File: config.mk
export PLATFORM = asap7
export DESIGN_NAME = keypad_bcd_adder_n
export DESIGN_NICKNAME = d
export VERILOG_FILES = /design/src/rtl/keypad_bcd_adder_n.sv
export SDC_FILE = /design/constraint.sdc
export NUM_CORES = 1
export LEC_CHECK = 0
export BUFFER_PORTS_ARGS = -buffer_cell BUFx2_ASAP7_75t_R
export CAP_MARGIN = 20
export CORE_AREA = 3 3 14.6 14.8
export CORNER = TC
export CTS_CLUSTER_DIAMETER = 40
export DETAILED_ROUTE_END_ITERATION = 16
export DIE_AREA = 0 0 17.6 17.8
export SYNTH_ARGS = -nofsm -noshare
export SYNTH_HDL_FRONTEND = slang
export SYNTH_SLANG_ARGS = --single-unit
File: constraint.sdc
# times in ps, capacitances in fF
create_clock -name clk -period 650 [get_ports clk]
set_input_delay 195 -clock clk [delete_from_list [all_inputs] [get_ports clk]]
set_output_delay 195 -clock clk [all_outputs]
set_load 1 [all_outputs]
File: src/rtl/keypad_bcd_adder_n.sv
// keypad_bcd_adder_n
//   Keypad-driven BCD adder. Two operands of DIGITS BCD digits are typed in
//   MSD first, ADD moves from A to B and then starts a digit-serial BCD add
//   (one digit pair per clock, LSD first). The (DIGITS+1)-digit sum is shown
//   until a new digit or CE starts the next calculation.
//
// Ports
//   clk       : clock, rising edge
//   clr       : asynchronous active-high reset
//   key_valid : one-cycle key strobe
//   key_code  : 0-9 digit, 4'hA ADD, 4'hC CE, other codes ignored
//   disp_bcd  : registered display nibbles, MSD first, leading zeros blanked
//   state     : 0 ENTER_A, 1 ENTER_B, 2 ADD, 3 SHOW
//   busy      : high while state == ADD
//   sum_valid : one-cycle pulse on the first SHOW cycle
module keypad_bcd_adder_n #(
    parameter int         DIGITS = 2,
    parameter logic [3:0] BLANK  = 4'hF
) (
    input  logic                      clk,
    input  logic                      clr,
    input  logic                      key_valid,
    input  logic [3:0]                key_code,
    output logic [4*(DIGITS+1)-1:0]   disp_bcd,
    output logic [1:0]                state,
    output logic                      busy,
    output logic                      sum_valid
);

    typedef enum logic [1:0] {
        ENTER_A = 2'd0,
        ENTER_B = 2'd1,
        ADD     = 2'd2,
        SHOW    = 2'd3
    } state_t;

    localparam logic [3:0] KEY_ADD = 4'hA;
    localparam logic [3:0] KEY_CE  = 4'hC;
    localparam logic [3:0] LAST    = 4'(DIGITS - 1);

    state_t                   st, st_n;
    logic [DIGITS-1:0][3:0]   a, a_n, b, b_n;
    logic [DIGITS:0][3:0]     sum, sum_n;
    logic [DIGITS:0][3:0]     disp_n;
    logic                     carry, carry_n;
    logic [3:0]               idx, idx_n;
    logic                     is_digit, is_add, is_ce;
    logic [4:0]               dsum;
    logic [3:0]               dig;
    logic                     cout;

    // Replace leading zeros with BLANK; digit 0 is always shown.
    function automatic logic [DIGITS:0][3:0] blank_lz(input logic [DIGITS:0][3:0] v);
        logic [DIGITS:0][3:0] r;
        logic                 lead;
        lead = 1'b1;
        r    = v;
        for (int i = DIGITS; i >= 1; i--) begin
            if (lead && v[i] == 4'h0) r[i] = BLANK;
            else                      lead = 1'b0;
        end
        return r;
    endfunction

    // Shift a digit into the LSD unless the operand already has DIGITS
    // significant digits (top digit nonzero); leading zeros don't count.
    function automatic logic [DIGITS-1:0][3:0] push_digit(input logic [DIGITS-1:0][3:0] v,
                                                          input logic [3:0] d);
        logic [DIGITS-1:0][3:0] r;
        r = v;
        if (v[DIGITS-1] == 4'h0) begin
            for (int i = DIGITS - 1; i >= 1; i--) r[i] = v[i-1];
            r[0] = d;
        end
        return r;
    endfunction

    always_comb begin
        is_digit = key_valid && (key_code <= 4'd9);
        is_add   = key_valid && (key_code == KEY_ADD);
        is_ce    = key_valid && (key_code == KEY_CE);

        // The adder always works on digit 0; operands shift right each ADD cycle.
        dsum = {1'b0, a[0]} + {1'b0, b[0]} + {4'b0, carry};
        if (dsum > 5'd9) begin
            dig  = 4'(dsum - 5'd10);
            cout = 1'b1;
        end else begin
            dig  = dsum[3:0];
            cout = 1'b0;
        end

        st_n    = st;
        a_n     = a;
        b_n     = b;
        sum_n   = sum;
        carry_n = carry;
        idx_n   = idx;

        case (st)
            ENTER_A: begin
                if (is_digit)      a_n = push_digit(a, key_code);
                else if (is_ce)    a_n = '0;
                else if (is_add) begin
                    b_n  = '0;
                    st_n = ENTER_B;
                end
            end
            ENTER_B: begin
                if (is_digit)      b_n = push_digit(b, key_code);
                else if (is_ce)    b_n = '0;
                else if (is_add) begin
                    carry_n = 1'b0;
                    idx_n   = 4'd0;
                    sum_n   = '0;
                    st_n    = ADD;
                end
            end
            ADD: begin
                // Result digits enter at the top of the low DIGITS slots and
                // shift down, so after DIGITS cycles the LSD lands in slot 0.
                for (int i = 0; i < DIGITS - 1; i++) sum_n[i] = sum[i+1];
                sum_n[DIGITS-1] = dig;
                for (int i = 0; i < DIGITS - 1; i++) begin
                    a_n[i] = a[i+1];
                    b_n[i] = b[i+1];
                end
                a_n[DIGITS-1] = 4'h0;
                b_n[DIGITS-1] = 4'h0;
                carry_n = cout;
                idx_n   = idx + 4'd1;
                if (idx == LAST) begin
                    sum_n[DIGITS] = {3'b000, cout};
                    st_n          = SHOW;
                end
            end
            SHOW: begin
                if (is_digit) begin
                    a_n     = '0;
                    a_n[0]  = key_code;
                    b_n     = '0;
                    sum_n   = '0;
                    carry_n = 1'b0;
                    st_n    = ENTER_A;
                end else if (is_ce) begin
                    a_n     = '0;
                    b_n     = '0;
                    sum_n   = '0;
                    carry_n = 1'b0;
                    st_n    = ENTER_A;
                end
            end
            default: st_n = ENTER_A;
        endcase

        // Display follows the next-state view so it lands one cycle after the
        // key. During ADD the B operand is being consumed, so the view of B
        // latched on ADD entry is simply held.
        disp_n = disp_bcd;
        case (st_n)
            ENTER_A: disp_n = blank_lz({4'h0, a_n});
            ENTER_B: disp_n = blank_lz({4'h0, b_n});
            ADD:     if (st != ADD) disp_n = blank_lz({4'h0, b_n});
            SHOW:    disp_n = blank_lz(sum_n);
            default: disp_n = disp_bcd;
        endcase
    end

    always_ff @(posedge clk or posedge clr) begin
        if (clr) begin
            st        <= ENTER_A;
            a         <= '0;
            b         <= '0;
            sum       <= '0;
            carry     <= 1'b0;
            idx       <= 4'd0;
            busy      <= 1'b0;
            sum_valid <= 1'b0;
            disp_bcd  <= {{DIGITS{BLANK}}, 4'h0};
        end else begin
            st        <= st_n;
            a         <= a_n;
            b         <= b_n;
            sum       <= sum_n;
            carry     <= carry_n;
            idx       <= idx_n;
            busy      <= (st_n == ADD);
            sum_valid <= (st_n == SHOW) && (st != SHOW);
            disp_bcd  <= disp_n;
        end
    end

    assign state = st;

endmodule

File: asap7_excerpts/config.mk
# Some lines of asap7/config.mk
# A value set with ?= is a default, which the design's own settings replace.
export DONT_USE_CELLS          = *x1p*_ASAP7* *xp*_ASAP7*
export DONT_USE_CELLS          += SDF* ICG*
export IO_PLACER_H             ?= M4
export IO_PLACER_V             ?= M5
export PLACE_DENSITY ?= 0.60
export MIN_ROUTING_LAYER       ?= M2
export MIN_CLK_ROUTING_LAYER   ?= M4
export MAX_ROUTING_LAYER       ?= M7
File: asap7_excerpts/tech.lef
# Some lines of asap7/lef/asap7_tech_1x_201209.lef
LAYER M1
  TYPE ROUTING ;
  DIRECTION VERTICAL ;
  PITCH 0.036 ;
  WIDTH 0.018 ;
END M1
LAYER M2
  TYPE ROUTING ;
  DIRECTION HORIZONTAL ;
  WIDTH 0.018 ;
  PITCH 0.045 0.036 ;
END M2
LAYER M3
  TYPE ROUTING ;
  DIRECTION VERTICAL ;
  PITCH 0.036 ;
  WIDTH 0.018 ;
END M3
LAYER M4
  TYPE ROUTING ;
  DIRECTION HORIZONTAL ;
  PITCH 0.048 ;
  WIDTH 0.024 ;
END M4
LAYER M5
  TYPE ROUTING ;
  DIRECTION VERTICAL ;
  PITCH 0.048 ;
  WIDTH 0.024 ;
END M5
LAYER M6
  TYPE ROUTING ;
  DIRECTION HORIZONTAL ;
  PITCH 0.064 ;
  WIDTH 0.032 ;
END M6
LAYER M7
  TYPE ROUTING ;
  DIRECTION VERTICAL ;
  PITCH 0.064 ;
  WIDTH 0.032 ;
  TYPE ROUTING ;
  DIRECTION VERTICAL ;
END M7
# Some lines of asap7/lef/asap7sc7p5t_28_R_1x_220121a.lef
SITE asap7sc7p5t
  CLASS CORE ;
  SIZE 0.054 BY 0.270 ;
END asap7sc7p5t
File: asap7_excerpts/setRC.tcl
# Some lines of asap7/setRC.tcl
# Resistance in kohm and capacitance in fF, per um of wire. Final timing uses extracted values instead.
set_layer_rc -layer M2 -resistance 4.62311E-02 -capacitance 1.84542E-01
set_layer_rc -layer M3 -resistance 3.63251E-02 -capacitance 1.53955E-01
set_layer_rc -layer M4 -resistance 2.03083E-02 -capacitance 1.89434E-01
set_layer_rc -layer M5 -resistance 1.93005E-02 -capacitance 1.71593E-01
set_layer_rc -layer M6 -resistance 1.18619E-02 -capacitance 1.76146E-01
set_layer_rc -layer M7 -resistance 1.25311E-02 -capacitance 1.47030E-01
set_wire_rc -signal -resistance 3.23151E-02 -capacitance 1.73323E-01
set_wire_rc -clock -resistance 5.13971E-02 -capacitance 1.44549E-01
File: asap7_excerpts/cells.lib
/* Parts of the Liberty data used for synthesis and timing (excerpt, values as in the source).
   Cells: for some kinds of gate, the type with the most instances after synthesis. Some cells of
   the worst setup path after layout are included. Delay tables are given for some arcs of that
   path. Of an arc's conditions, only those that set its delay on the path are kept. All files have
   the units and conditions of the first. Everything else is left out. */
/* asap7/lib/NLDM/asap7sc7p5t_AO_RVT_TT_nldm_211120.lib.gz */
library (asap7sc7p5t_AO_RVT_TT_nldm_211120) {
  delay_model : table_lookup;
  capacitive_load_unit (1,ff);
  leakage_power_unit : "1pW";
  time_unit : "1ps";
  voltage_unit : "1V";
  input_threshold_pct_fall : 50;
  input_threshold_pct_rise : 50;
  nom_temperature : 25;
  nom_voltage : 0.7;
  output_threshold_pct_fall : 50;
  output_threshold_pct_rise : 50;
  slew_lower_threshold_pct_fall : 10;
  slew_lower_threshold_pct_rise : 10;
  slew_upper_threshold_pct_fall : 90;
  slew_upper_threshold_pct_rise : 90;
  operating_conditions (PVT_0P7V_25C) {
    process : 1;
    temperature : 25;
    voltage : 0.7;
  }
  cell (AO21x1_ASAP7_75t_R) {
    area : 0.08748;
    leakage_power () {
      value : 121.333;
    }
    pin (Y) {
      direction : output;
      function : "(A1 * A2) + (B)";
      max_capacitance : 46.08;
    }
    pin (A1) {
      direction : input;
      capacitance : 0.556025;
    }
    pin (A2) {
      direction : input;
      capacitance : 0.57002;
    }
    pin (B) {
      direction : input;
      capacitance : 0.570737;
    }
  }
}
/* asap7/lib/NLDM/asap7sc7p5t_INVBUF_RVT_TT_nldm_220122.lib.gz */
library (asap7sc7p5t_INVBUF_RVT_TT_nldm_211120) {
  cell (INVx1_ASAP7_75t_R) {
    area : 0.04374;
    leakage_power () {
      value : 51.1588;
    }
    pin (Y) {
      direction : output;
      function : "!A";
      max_capacitance : 46.08;
    }
    pin (A) {
      direction : input;
      capacitance : 0.619928;
    }
  }
}
/* asap7/lib/NLDM/asap7sc7p5t_OA_RVT_TT_nldm_211120.lib.gz */
library (asap7sc7p5t_OA_RVT_TT_nldm_211120) {
  lu_table_template (delay_template_7x7_x1) {
    variable_1 : input_net_transition;
    variable_2 : total_output_net_capacitance;
  }
  cell (OA21x2_ASAP7_75t_R) {
    area : 0.10206;
    leakage_power () {
      value : 177.822;
    }
    pin (Y) {
      direction : output;
      function : "(A1 * B) + (A2 * B)";
      max_capacitance : 92.16;
    }
    pin (A1) {
      direction : input;
      capacitance : 0.554684;
    }
    pin (A2) {
      direction : input;
      capacitance : 0.584891;
    }
    pin (B) {
      direction : input;
      capacitance : 0.572654;
    }
  }
  cell (OA222x2_ASAP7_75t_R) {
    area : 0.17496;
    pin (Y) {
      direction : output;
      function : "(A1 * B1 * C1) + (A1 * B1 * C2) + (A1 * B2 * C1) + (A1 * B2 * C2) + (A2 * B1 * C1) + (A2 * B1 * C2) + (A2 * B2 * C1) + (A2 * B2 * C2)";
      max_capacitance : 92.16;
      timing () {
        related_pin : "A2";
        timing_sense : positive_unate;
        timing_type : combinational;
        when : "(!A1 * !B1 * B2 * !C1 * C2)";
        cell_fall (delay_template_7x7_x1) {
          index_1 ("5, 10, 20, 40, 80, 160, 320");
          index_2 ("1.44, 2.88, 5.76, 11.52, 23.04, 46.08, 92.16");
          values ( \
            "28.5658, 32.5779, 38.9757, 49.7206, 69.1965, 106.867, 181.784", \
            "29.8595, 33.8694, 40.2681, 51.0219, 70.4906, 108.167, 183.088", \
            "32.3619, 36.3649, 42.7633, 53.515, 72.9991, 110.678, 185.594", \
            "37.2602, 41.2632, 47.6623, 58.4754, 77.971, 115.641, 190.563", \
            "45.0027, 49.2422, 55.8941, 66.9127, 86.5013, 124.221, 199.148", \
            "56.1565, 60.7246, 67.7818, 79.1776, 99.0829, 136.999, 211.903", \
            "71.8025, 76.8968, 84.613, 96.6392, 117.051, 155.076, 230.173" \
          );
        }
      }
    }
    pin (A1) {
      direction : input;
      capacitance : 0.589071;
    }
    pin (A2) {
      direction : input;
      capacitance : 0.54543;
    }
    pin (B1) {
      direction : input;
      capacitance : 0.544597;
    }
    pin (B2) {
      direction : input;
      capacitance : 0.498912;
    }
    pin (C1) {
      direction : input;
      capacitance : 0.548482;
    }
    pin (C2) {
      direction : input;
      capacitance : 0.515187;
    }
  }
}
/* asap7/lib/NLDM/asap7sc7p5t_SEQ_RVT_TT_nldm_220123.lib */
library (asap7sc7p5t_SEQ_RVT_TT_nldm_220123) {
  cell (DFFASRHQNx1_ASAP7_75t_R) {
    area : 0.37908;
    leakage_power () {
      value : 288.555;
    }
    pin (QN) {
      direction : output;
      function : "IQN";
      max_capacitance : 46.08;
    }
    pin (CLK) {
      direction : input;
      capacitance : 0.462899;
    }
    pin (D) {
      direction : input;
      capacitance : 0.561679;
    }
    pin (RESETN) {
      direction : input;
      capacitance : 0.73979;
    }
    pin (SETN) {
      direction : input;
      capacitance : 1.07945;
    }
    ff (IQN,IQNN) {
      clear : "!SETN";
      clocked_on : "CLK";
      next_state : "!D";
      preset : "!RESETN";
    }
  }
}
/* asap7/lib/NLDM/asap7sc7p5t_SIMPLE_RVT_TT_nldm_211120.lib.gz */
library (asap7sc7p5t_SIMPLE_RVT_TT_nldm_211120) {
  lu_table_template (delay_template_7x7_x1) {
    variable_1 : input_net_transition;
    variable_2 : total_output_net_capacitance;
  }
  cell (FAx1_ASAP7_75t_R) {
    area : 0.20412;
    pin (CON) {
      direction : output;
      function : "(!A * !B) + (!A * !CI) + (!B * !CI)";
      max_capacitance : 46.08;
      timing () {
        related_pin : "B";
        timing_sense : negative_unate;
        timing_type : combinational;
        when : "(A * !CI)";
        cell_fall (delay_template_7x7_x1) {
          index_1 ("5, 10, 20, 40, 80, 160, 320");
          index_2 ("0.72, 1.44, 2.88, 5.76, 11.52, 23.04, 46.08");
          values ( \
            "15.7231, 19.987, 28.323, 44.902, 77.5839, 142.936, 273.584", \
            "17.213, 21.5257, 29.8683, 46.3445, 79.1038, 144.464, 275.067", \
            "20.4718, 24.7767, 33.1976, 49.7263, 82.5857, 147.902, 278.431", \
            "26.1427, 31.0518, 39.6323, 56.3047, 89.08, 154.502, 285.005", \
            "34.0301, 40.6195, 51.7009, 69.926, 102.826, 168.187, 298.465", \
            "44.0938, 53.0143, 67.971, 91.7426, 129.305, 194.483, 325.21", \
            "56.9981, 68.8583, 88.4316, 121.075, 171.821, 248.868, 379.716" \
          );
        }
      }
    }
    pin (SN) {
      direction : output;
      function : "(A * B * !CI) + (A * !B * CI) + (!A * B * CI) + (!A * !B * !CI)";
      max_capacitance : 46.08;
    }
    pin (A) {
      direction : input;
      capacitance : 1.82696;
    }
    pin (B) {
      direction : input;
      capacitance : 1.99671;
    }
    pin (CI) {
      direction : input;
      capacitance : 1.49446;
    }
  }
}
# ---- Word-level counts from Yosys, hierarchy flattened
# Cells that the tools add are included.
dict set report totals {
  register_bits 49
  latch_bits 0
  ramBits 0
  romBits 0
  output_inout_bits 16
  mem_count 0
}
dict set report classes {
  add_sub_neg 4
  mul 0
  div_mod_pow 0
  order_cmp 2
  eq_ne 16
  shift 0
  muxes 50
  n_bitwise 0
  reduce_logical 17
}
# operator count
set op_table {}
lappend op_table {{2-to-1 mux 8 bit} 11}
lappend op_table {{2-to-1 mux 12 bit} 6}
lappend op_table {{one-hot mux 12 bit (4 select lines)} 1}
lappend op_table {{2-to-1 mux 4 bit} 9}
lappend op_table {{one-hot mux 12 bit (3 select lines)} 1}
lappend op_table {{one-hot mux 8 bit (4 select lines)} 1}
lappend op_table {{logical NOT 4 bit} 6}
lappend op_table {{one-hot mux 8 bit (3 select lines)} 1}
lappend op_table {{2-to-1 mux 2 bit} 9}
lappend op_table {{!= test 2 bit, second input constant} 6}
lappend op_table {{equality test 2 bit, second input constant} 4}
lappend op_table {{equality test 4 bit, second input constant} 2}
lappend op_table {{2-to-1 mux 1 bit} 8}
lappend op_table {{one-hot mux 2 bit (4 select lines)} 1}
lappend op_table {{one-hot mux 4 bit (2 select lines)} 1}
lappend op_table {{adder 4 x 4 -> 5 bit} 1}
lappend op_table {{adder 5 x 1 -> 5 bit} 1}
lappend op_table {{> comparator 5 x 4 -> 1 bit, second input constant} 1}
lappend op_table {{logical AND 1 bit} 5}
lappend op_table {{AND reduction 5 bit} 1}
lappend op_table {{adder 4 x 1 -> 4 bit, second input constant} 1}
lappend op_table {{equality test 2 x 1 -> 1 bit, second input constant} 2}
lappend op_table {{equality test 4 x 1 -> 1 bit, second input constant} 1}
lappend op_table {{<= comparator 4 bit, second input constant} 1}
lappend op_table {{other kinds (7)} 8}

# ---- Depth between registers and ports, before layout
dict set report logic_depth {
  depth_word 12
  mapped_depth 13
}

# ---- Worst setup path before layout
# OpenSTA, ideal clock, no wires.
dict set report synth_timing {
  path_kind {reg2reg}
  startpoint {reg b[0] (netlist name)}
  endpoint {reg disp_bcd[7]}
  arrival_time_ps 501.9
  t_required_ps 641.6
  path_slack_ps 139.7
  path_stages_with_launch 14
  period_less_slack_ps 510.3
  cell_sequence {DFFASRHQNx1 INVx1 FAx1 MAJx2 MAJx2 FAx1 INVx1 OR4x1 OA222x2 OA31x2 OA211x2 AND2x4 OA21x2 OA33x2}
}
dict set report synth_between {
  elab_chain_cells 12
}
# element line
set synth_rtl {}
lappend synth_rtl {{start: declaration} 42} ;# logic [DIGITS-1:0][3:0] a, a_n, b, b_n;
lappend synth_rtl {{start signal: assignment} 183} ;# b <= b_n;
lappend synth_rtl {{adder 4 x 4 -> 5 bit} 84} ;# dsum = {1'b0, a[0]} + {1'b0, b[0]} + {4'b0, carry};
lappend synth_rtl {{adder 5 x 1 -> 5 bit} 84}
lappend synth_rtl {{> comparator 5 x 4 -> 1 bit} 85} ;# if (dsum > 5'd9) begin
lappend synth_rtl {{2-to-1 mux 1 bit} 85}
lappend synth_rtl {{2-to-1 mux 4 bit} 132} ;# if (idx == LAST) begin
lappend synth_rtl {{one-hot mux 12 bit (3 select lines)} 100} ;# case (st)
lappend synth_rtl {{logical NOT 4 bit} 59} ;# if (lead && v[i] == 4'h0) r[i] = BLANK;
lappend synth_rtl {{2-to-1 mux 1 bit} 59}
lappend synth_rtl {{2-to-1 mux 1 bit} 160} ;# case (st_n)
lappend synth_rtl {{logical AND 1 bit} 59}
lappend synth_rtl {{2-to-1 mux 4 bit} 59}
lappend synth_rtl {{one-hot mux 12 bit (4 select lines) (*)} 160}
lappend synth_rtl {{end signal: assignment} 179} ;# disp_bcd <= {{DIGITS{BLANK}}, 4'h0};
lappend synth_rtl {{end signal: assignment} 189} ;# disp_bcd <= disp_n;
lappend synth_rtl {{end: declaration} 24} ;# output logic [4*(DIGITS+1)-1:0] disp_bcd,
# Mark *: on every way between the ends. The rest lies on a longest branch, timed or not. The select of a mux whose other input is x is not followed.
# A chain may end at the register's enable or synchronous reset.

# ---- Final worst setup path
# Same ends and word-level chain as after synthesis.

# ---- The excerpt's cells in the synthesized netlist
# cell_type count total_area_um2
set synth_cells_by_type {}
lappend synth_cells_by_type {DFFASRHQNx1 49 18.575}
lappend synth_cells_by_type {INVx1 46 2.012}
lappend synth_cells_by_type {OA21x2 20 2.041}
lappend synth_cells_by_type {AO21x1 19 1.662}
lappend synth_cells_by_type {OA222x2 4 0.700}
lappend synth_cells_by_type {FAx1 3 0.612}
lappend synth_cells_by_type {{other types (45)} 177 20.004}
lappend synth_cells_by_type {{all cells} 318 45.606}

# ---- Cell delays on the worst setup path of the routed design
# Extracted parasitics: loads include the wires, and delays are computed at the effective capacitance, not at the whole load.
dict set report layout_path_start {
  path_kind {reg2reg}
  launch_clk_at_ps 59.4
}
# cell_type pins edges wire_delay_in_ps in_slew_ps load_fF cell_delay_ps
set layout_path_arcs {}
lappend layout_path_arcs {DFFASRHQNx1 {CLK to QN} {rise to fall} 0.0 27.4 2.52 72.0}
lappend layout_path_arcs {INVx1 {A to Y} {fall to rise} 0.2 36.2 2.75 26.1}
lappend layout_path_arcs {FAx1 {B to CON} {rise to fall} 0.2 32.3 1.73 30.3}
lappend layout_path_arcs {INVx1 {A to Y} {fall to rise} 0.1 36.7 1.64 20.8}
lappend layout_path_arcs {FAx1 {CI to SN} {rise to rise} 0.1 24.1 7.08 150.9}
lappend layout_path_arcs {INVx1 {A to Y} {rise to fall} 1.4 213.4 1.21 31.2}
lappend layout_path_arcs {OR4x1 {C to Y} {fall to fall} 0.1 41.3 0.62 42.5}
lappend layout_path_arcs {OA222x2 {A2 to Y} {fall to fall} 0.0 14.6 0.70 28.9}
lappend layout_path_arcs {OA31x2 {B1 to Y} {fall to fall} 0.1 13.4 1.40 29.3}
lappend layout_path_arcs {OA211x2 {C to Y} {fall to fall} 0.1 13.1 1.06 38.7}
lappend layout_path_arcs {AND2x4 {A to Y} {fall to fall} 0.0 14.0 3.74 23.1}
lappend layout_path_arcs {OA21x2 {A2 to Y} {fall to fall} 0.9 12.1 0.83 24.3}
lappend layout_path_arcs {OA33x2 {B3 to Y} {fall to fall} 0.1 9.5 0.67 34.5}
dict set report layout_capture {
  arrival_time_ps 615.3
  t_required_ps 706.4
  path_slack_ps 91.0
}

==> impl_metrics.env <==
export IMPL_startpoint_of_the_worst_slack_reg_to_reg_timing_path="b[0]"
export IMPL_hold_path_class="register to register"
export IMPL_regToRegSetupSlack_ps=91
export IMPL_grt_pass1_wl_mm=1.598
export IMPL_use_m4=0.01691
export IMPL_reg2reg_depth=12
export IMPL_io_buffer_count=22
export IMPL_clock_power_share=0.106
export IMPL_setup_repair_after_global_routing_missed_its_margin="no"
export IMPL_tightestPinTransition_ps=213.4
export IMPL_switching_share=0.4488
export IMPL_skew_ps=3.543
export IMPL_setup_viol_count_final=0
export IMPL_cts_sink_count=49
export IMPL_clock_tree_buffer_depth=2
export IMPL_critical_path_top_delay_family="adder cells"
export IMPL_final_hold_slack_ps=53.43
export IMPL_post_cts_setup_buffer_count=0
export IMPL_vdd_drop_max_v=0.002141
export IMPL_placed_cells=461
export IMPL_most_common_layout_cells="DFFASRHQNx1_ASAP7_75t_R (49), TIEHIx1_ASAP7_75t_R (49), INVx1_ASAP7_75t_R (45), BUFx2_ASAP7_75t_R (22), OA21x2_ASAP7_75t_R (20)"
export IMPL_final_cell_count_no_fill=469
export IMPL_timing_critical_path_cells="INVx1, FAx1, INVx1, FAx1, INVx1, OR4x1, OA222x2, OA31x2, OA211x2, AND2x4, OA21x2, OA33x2"
export IMPL_share_of_synthesized_flip_flops_with_an_asynchronous_set_or_reset=1.000
export IMPL_m3_layer_usage_reported_by_global_route=0.07165
export IMPL_design_final_nets=394
export IMPL_place_hpwl_um=798.6
export IMPL_route_layer_m2_wl_um=411
export IMPL_critical_path_max_stage_delay_ps=151
export IMPL_placement_row_count=42
export IMPL_vias_per_cell=7.034
export IMPL_max_cap_violations=0
export IMPL_required_time_at_the_worst_slack_endpoint_ps=706
export IMPL_synthesis_instances=318
export IMPL_cts_resized_gates=0
export IMPL_cellPowerDensity_mw_per_mm2=10340
export IMPL_core_area_um2=131.0
export IMPL_hold_depth=1
export IMPL_layout_setup_ws_ps=91.02
export IMPL_cpMaxStageDelayCell="FAx1_ASAP7_75t_R"
export IMPL_gp_congestion=0.5833
export IMPL_run_status="complete, no violations"
export IMPL_pre_cts_ws_ps=101.2
export IMPL_grt_total_usage=0.03984
export IMPL_synth_lib_cells_used_distinct=51
export IMPL_wl_final_mm=1.041
export IMPL_wire_length_on_m3_um=480
export IMPL_sequentialPowerShare=0.288
export IMPL_timing_critical_path_mode_cell="INVx1_ASAP7_75t_R"
export IMPL_drtIter0Drc=90
export IMPL_post_drt_wl_per_cell_um=2.220
export IMPL_finalMaxSlewViolations=0
export IMPL_timing_critical_path_fanout_max=8
export IMPL_buffering_stage_count_on_the_worst_path_with_inverters_included=3
export IMPL_wl_m4_um=116
export IMPL_global_route_peak_usage_layer="M2"
export IMPL_netSwitchingPower_mw=0.2378
export IMPL_floorplan_die_height_um=17.80
export IMPL_crit_path_end_kind="register"
export IMPL_antenna_left=0
export IMPL_first_global_vias=2942
export IMPL_finalCritPeriodShare=0.8600
export IMPL_clock_root_buffer="BUFx4_ASAP7_75t_R"
export IMPL_static_leak_nw=35.48
export IMPL_worstSetupStartpointType="register"
export IMPL_area_growth_pct=12.40
export IMPL_ys_warn_count=1
export IMPL_grt_max_degree=29
export IMPL_ys_ff_latch=49
export IMPL_worstSkewPairLatency_ps=60
export IMPL_timing_final_hold_violations=0
export IMPL_seq_area_frac_synth=0.4073
export IMPL_cts_buffers=5
export IMPL_grt_remaining_overflow=0
export IMPL_fin_crit_ps=559.0
export IMPL_first_pass_iters=4
export IMPL_hold_path_end="sum[1]"
export IMPL_post_route_drc_count=0
export IMPL_ios=23
export IMPL_combinationalPowerShare=0.606
export IMPL_n_antenna_cell=0
export IMPL_clock_tree_htree_level_count=2
export IMPL_m2_usage_in_global_routing=0.09455
export IMPL_fp_dieW_um=17.60
export IMPL_floorplan_die_area_um2=313.3
export IMPL_tns_ps=0
export IMPL_synth_top_flop_cell="DFFASRHQNx1_ASAP7_75t_R"
export IMPL_worst_setup_hold_path_clk_slew_ps=29
export IMPL_cts_tree="built"
export IMPL_cts_hold_buffers_added=0
export IMPL_achievable_frequency_mhz=1789
export IMPL_arr_time_crit_path_ps=615
export IMPL_initial_utilization=0.3480
export IMPL_avg_cell_area_syn_um2=0.1434
export IMPL_hold_path_startpoint="sum[1]"
export IMPL_synth_cell_area_um2=45.61
export IMPL_setup_worst_path_class="register to register"
export IMPL_routed_via_count=3299
export IMPL_p_total_mw=0.5299
export IMPL_worst_slew_margin_rel=0.3332
export IMPL_post_route_cells_drive_above_1_share=0.3013
export IMPL_internal_power_mw=0.2921
export IMPL_r2r_end="disp_bcd[7]"
==> sequential cells by signal, summed over array words and instances, names as in the netlist <==
register	cells
b	8
a	8
disp_bcd	12
idx	4
sum	12
busy	1
carry	1
state	2
sum_valid	1
==> layer usage <==
| metal | part of all wire | vias to the layer above |
|---|---|---|
| M7 | 0 | - |
| M6 | 0 | 0 |
| M5 | 0.032 | 0 |
| M4 | 0.11 | 33 |
| M3 | 0.46 | 193 |
| M2 | 0.39 | 1872 |
| M1 | - | 1201 |
==> power groups by stage <==
stage / sequential [mW] / combinational (mW) / clock (mW)
2_1_floorplan: 0.141 / 0.296 / 0
3_3_place_gp: 0.155 / 0.319 / 0
3_5_place_dp: 0.155 / 0.320 / 0
4_1_cts: 0.152 / 0.321 / 0.0569
5_1_grt: 0.155 / 0.337 / 0.0594
6_report: 0.153 / 0.321 / 0.0560
==> worst register-to-register path, stage by stage (launching register included) <==
cell,delay (ps)
DFFASRHQNx1_ASAP7_75t_R,72
INVx1_ASAP7_75t_R,26
FAx1_ASAP7_75t_R,31
INVx1_ASAP7_75t_R,21
FAx1_ASAP7_75t_R,151
INVx1_ASAP7_75t_R,33
OR4x1_ASAP7_75t_R,43
OA222x2_ASAP7_75t_R,29
OA31x2_ASAP7_75t_R,29
OA211x2_ASAP7_75t_R,39
AND2x4_ASAP7_75t_R,23
OA21x2_ASAP7_75t_R,25
OA33x2_ASAP7_75t_R,35
==> layout make-up <==
| class | count | area, µm² |
|---|---|---|
| inverter | 50 | 2.333 |
| tie | 49 | 2.143 |
| timing repair buffer | 24 | 1.779 |
| sequential | 49 | 18.57 |
| multi-input combinational | 205 | 23.01 |
| fill | 689 | 79.78 |
| tap | 84 | 2.449 |
| clock inverter | 1 | 0.1166 |
| clock buffer | 7 | 0.8602 |
==> metrics by stage <==
step / area [µm²] / utilization
after global routing: 51.26 / 0.3912
after global placement: 50.29 / 0.3837
after floorplan: 47.71 / -
after detailed placement: 50.29 / 0.3837
after CTS: 51.26 / 0.3912
final: 51.26 / 0.3912
==> cells in the mapped netlist, types with 4 or more instances <==
master	number	area (µm²)
OR3x1_ASAP7_75t_R	11	0.9623
AO32x1_ASAP7_75t_R	7	0.8165
OA21x2_ASAP7_75t_R	20	2.041
OA222x2_ASAP7_75t_R	4	0.6998
AOI21x1_ASAP7_75t_R	4	0.4666
OAI21x1_ASAP7_75t_R	10	1.166
OA33x2_ASAP7_75t_R	4	0.5832
INVx1_ASAP7_75t_R	46	2.012
AND2x2_ASAP7_75t_R	17	1.487
AO22x1_ASAP7_75t_R	4	0.5249
AND3x1_ASAP7_75t_R	8	0.6998
OA211x2_ASAP7_75t_R	6	0.6998
NOR2x1_ASAP7_75t_R	12	1.050
OAI22x1_ASAP7_75t_R	11	1.604
AO21x1_ASAP7_75t_R	19	1.662
OR4x1_ASAP7_75t_R	8	0.8165
BUFx2_ASAP7_75t_R	4	0.2916
NAND2x1_ASAP7_75t_R	15	1.312
OR2x2_ASAP7_75t_R	6	0.5249
DFFASRHQNx1_ASAP7_75t_R	49	18.57
==> kinds of logic after synthesis <==
| family | count (synthesis) | share of synthesized area |
|---|---|---|
| AOI/OAI and AO/OA | 103 | 0.2781 |
| and+or+nand+nor | 94 | 0.1960 |
| buffers and inverters | 63 | 0.08728 |
| DFF | 49 | 0.4073 |
| adders and majority gates | 5 | 0.01918 |
| xor gates and xnor gates | 3 | 0.01119 |
| other | 1 | 0.0009591 |
==> worst max path at each step <==
stage / slack [ps] / startpoint / to / cells past startpoint
floorplan: 140 / b[0] / disp_bcd[7] / 13
global placement: 113 / b[0] / disp_bcd[7] / 12
detailed placement: 101 / b[0] / disp_bcd[7] / 12
CTS: 96 / b[0] / disp_bcd[7] / 12
global route: 79 / b[0] / disp_bcd[7] / 12
finish: 91 / b[0] / disp_bcd[7] / 12
No activity file was read; power rests on OpenSTA's default activity.
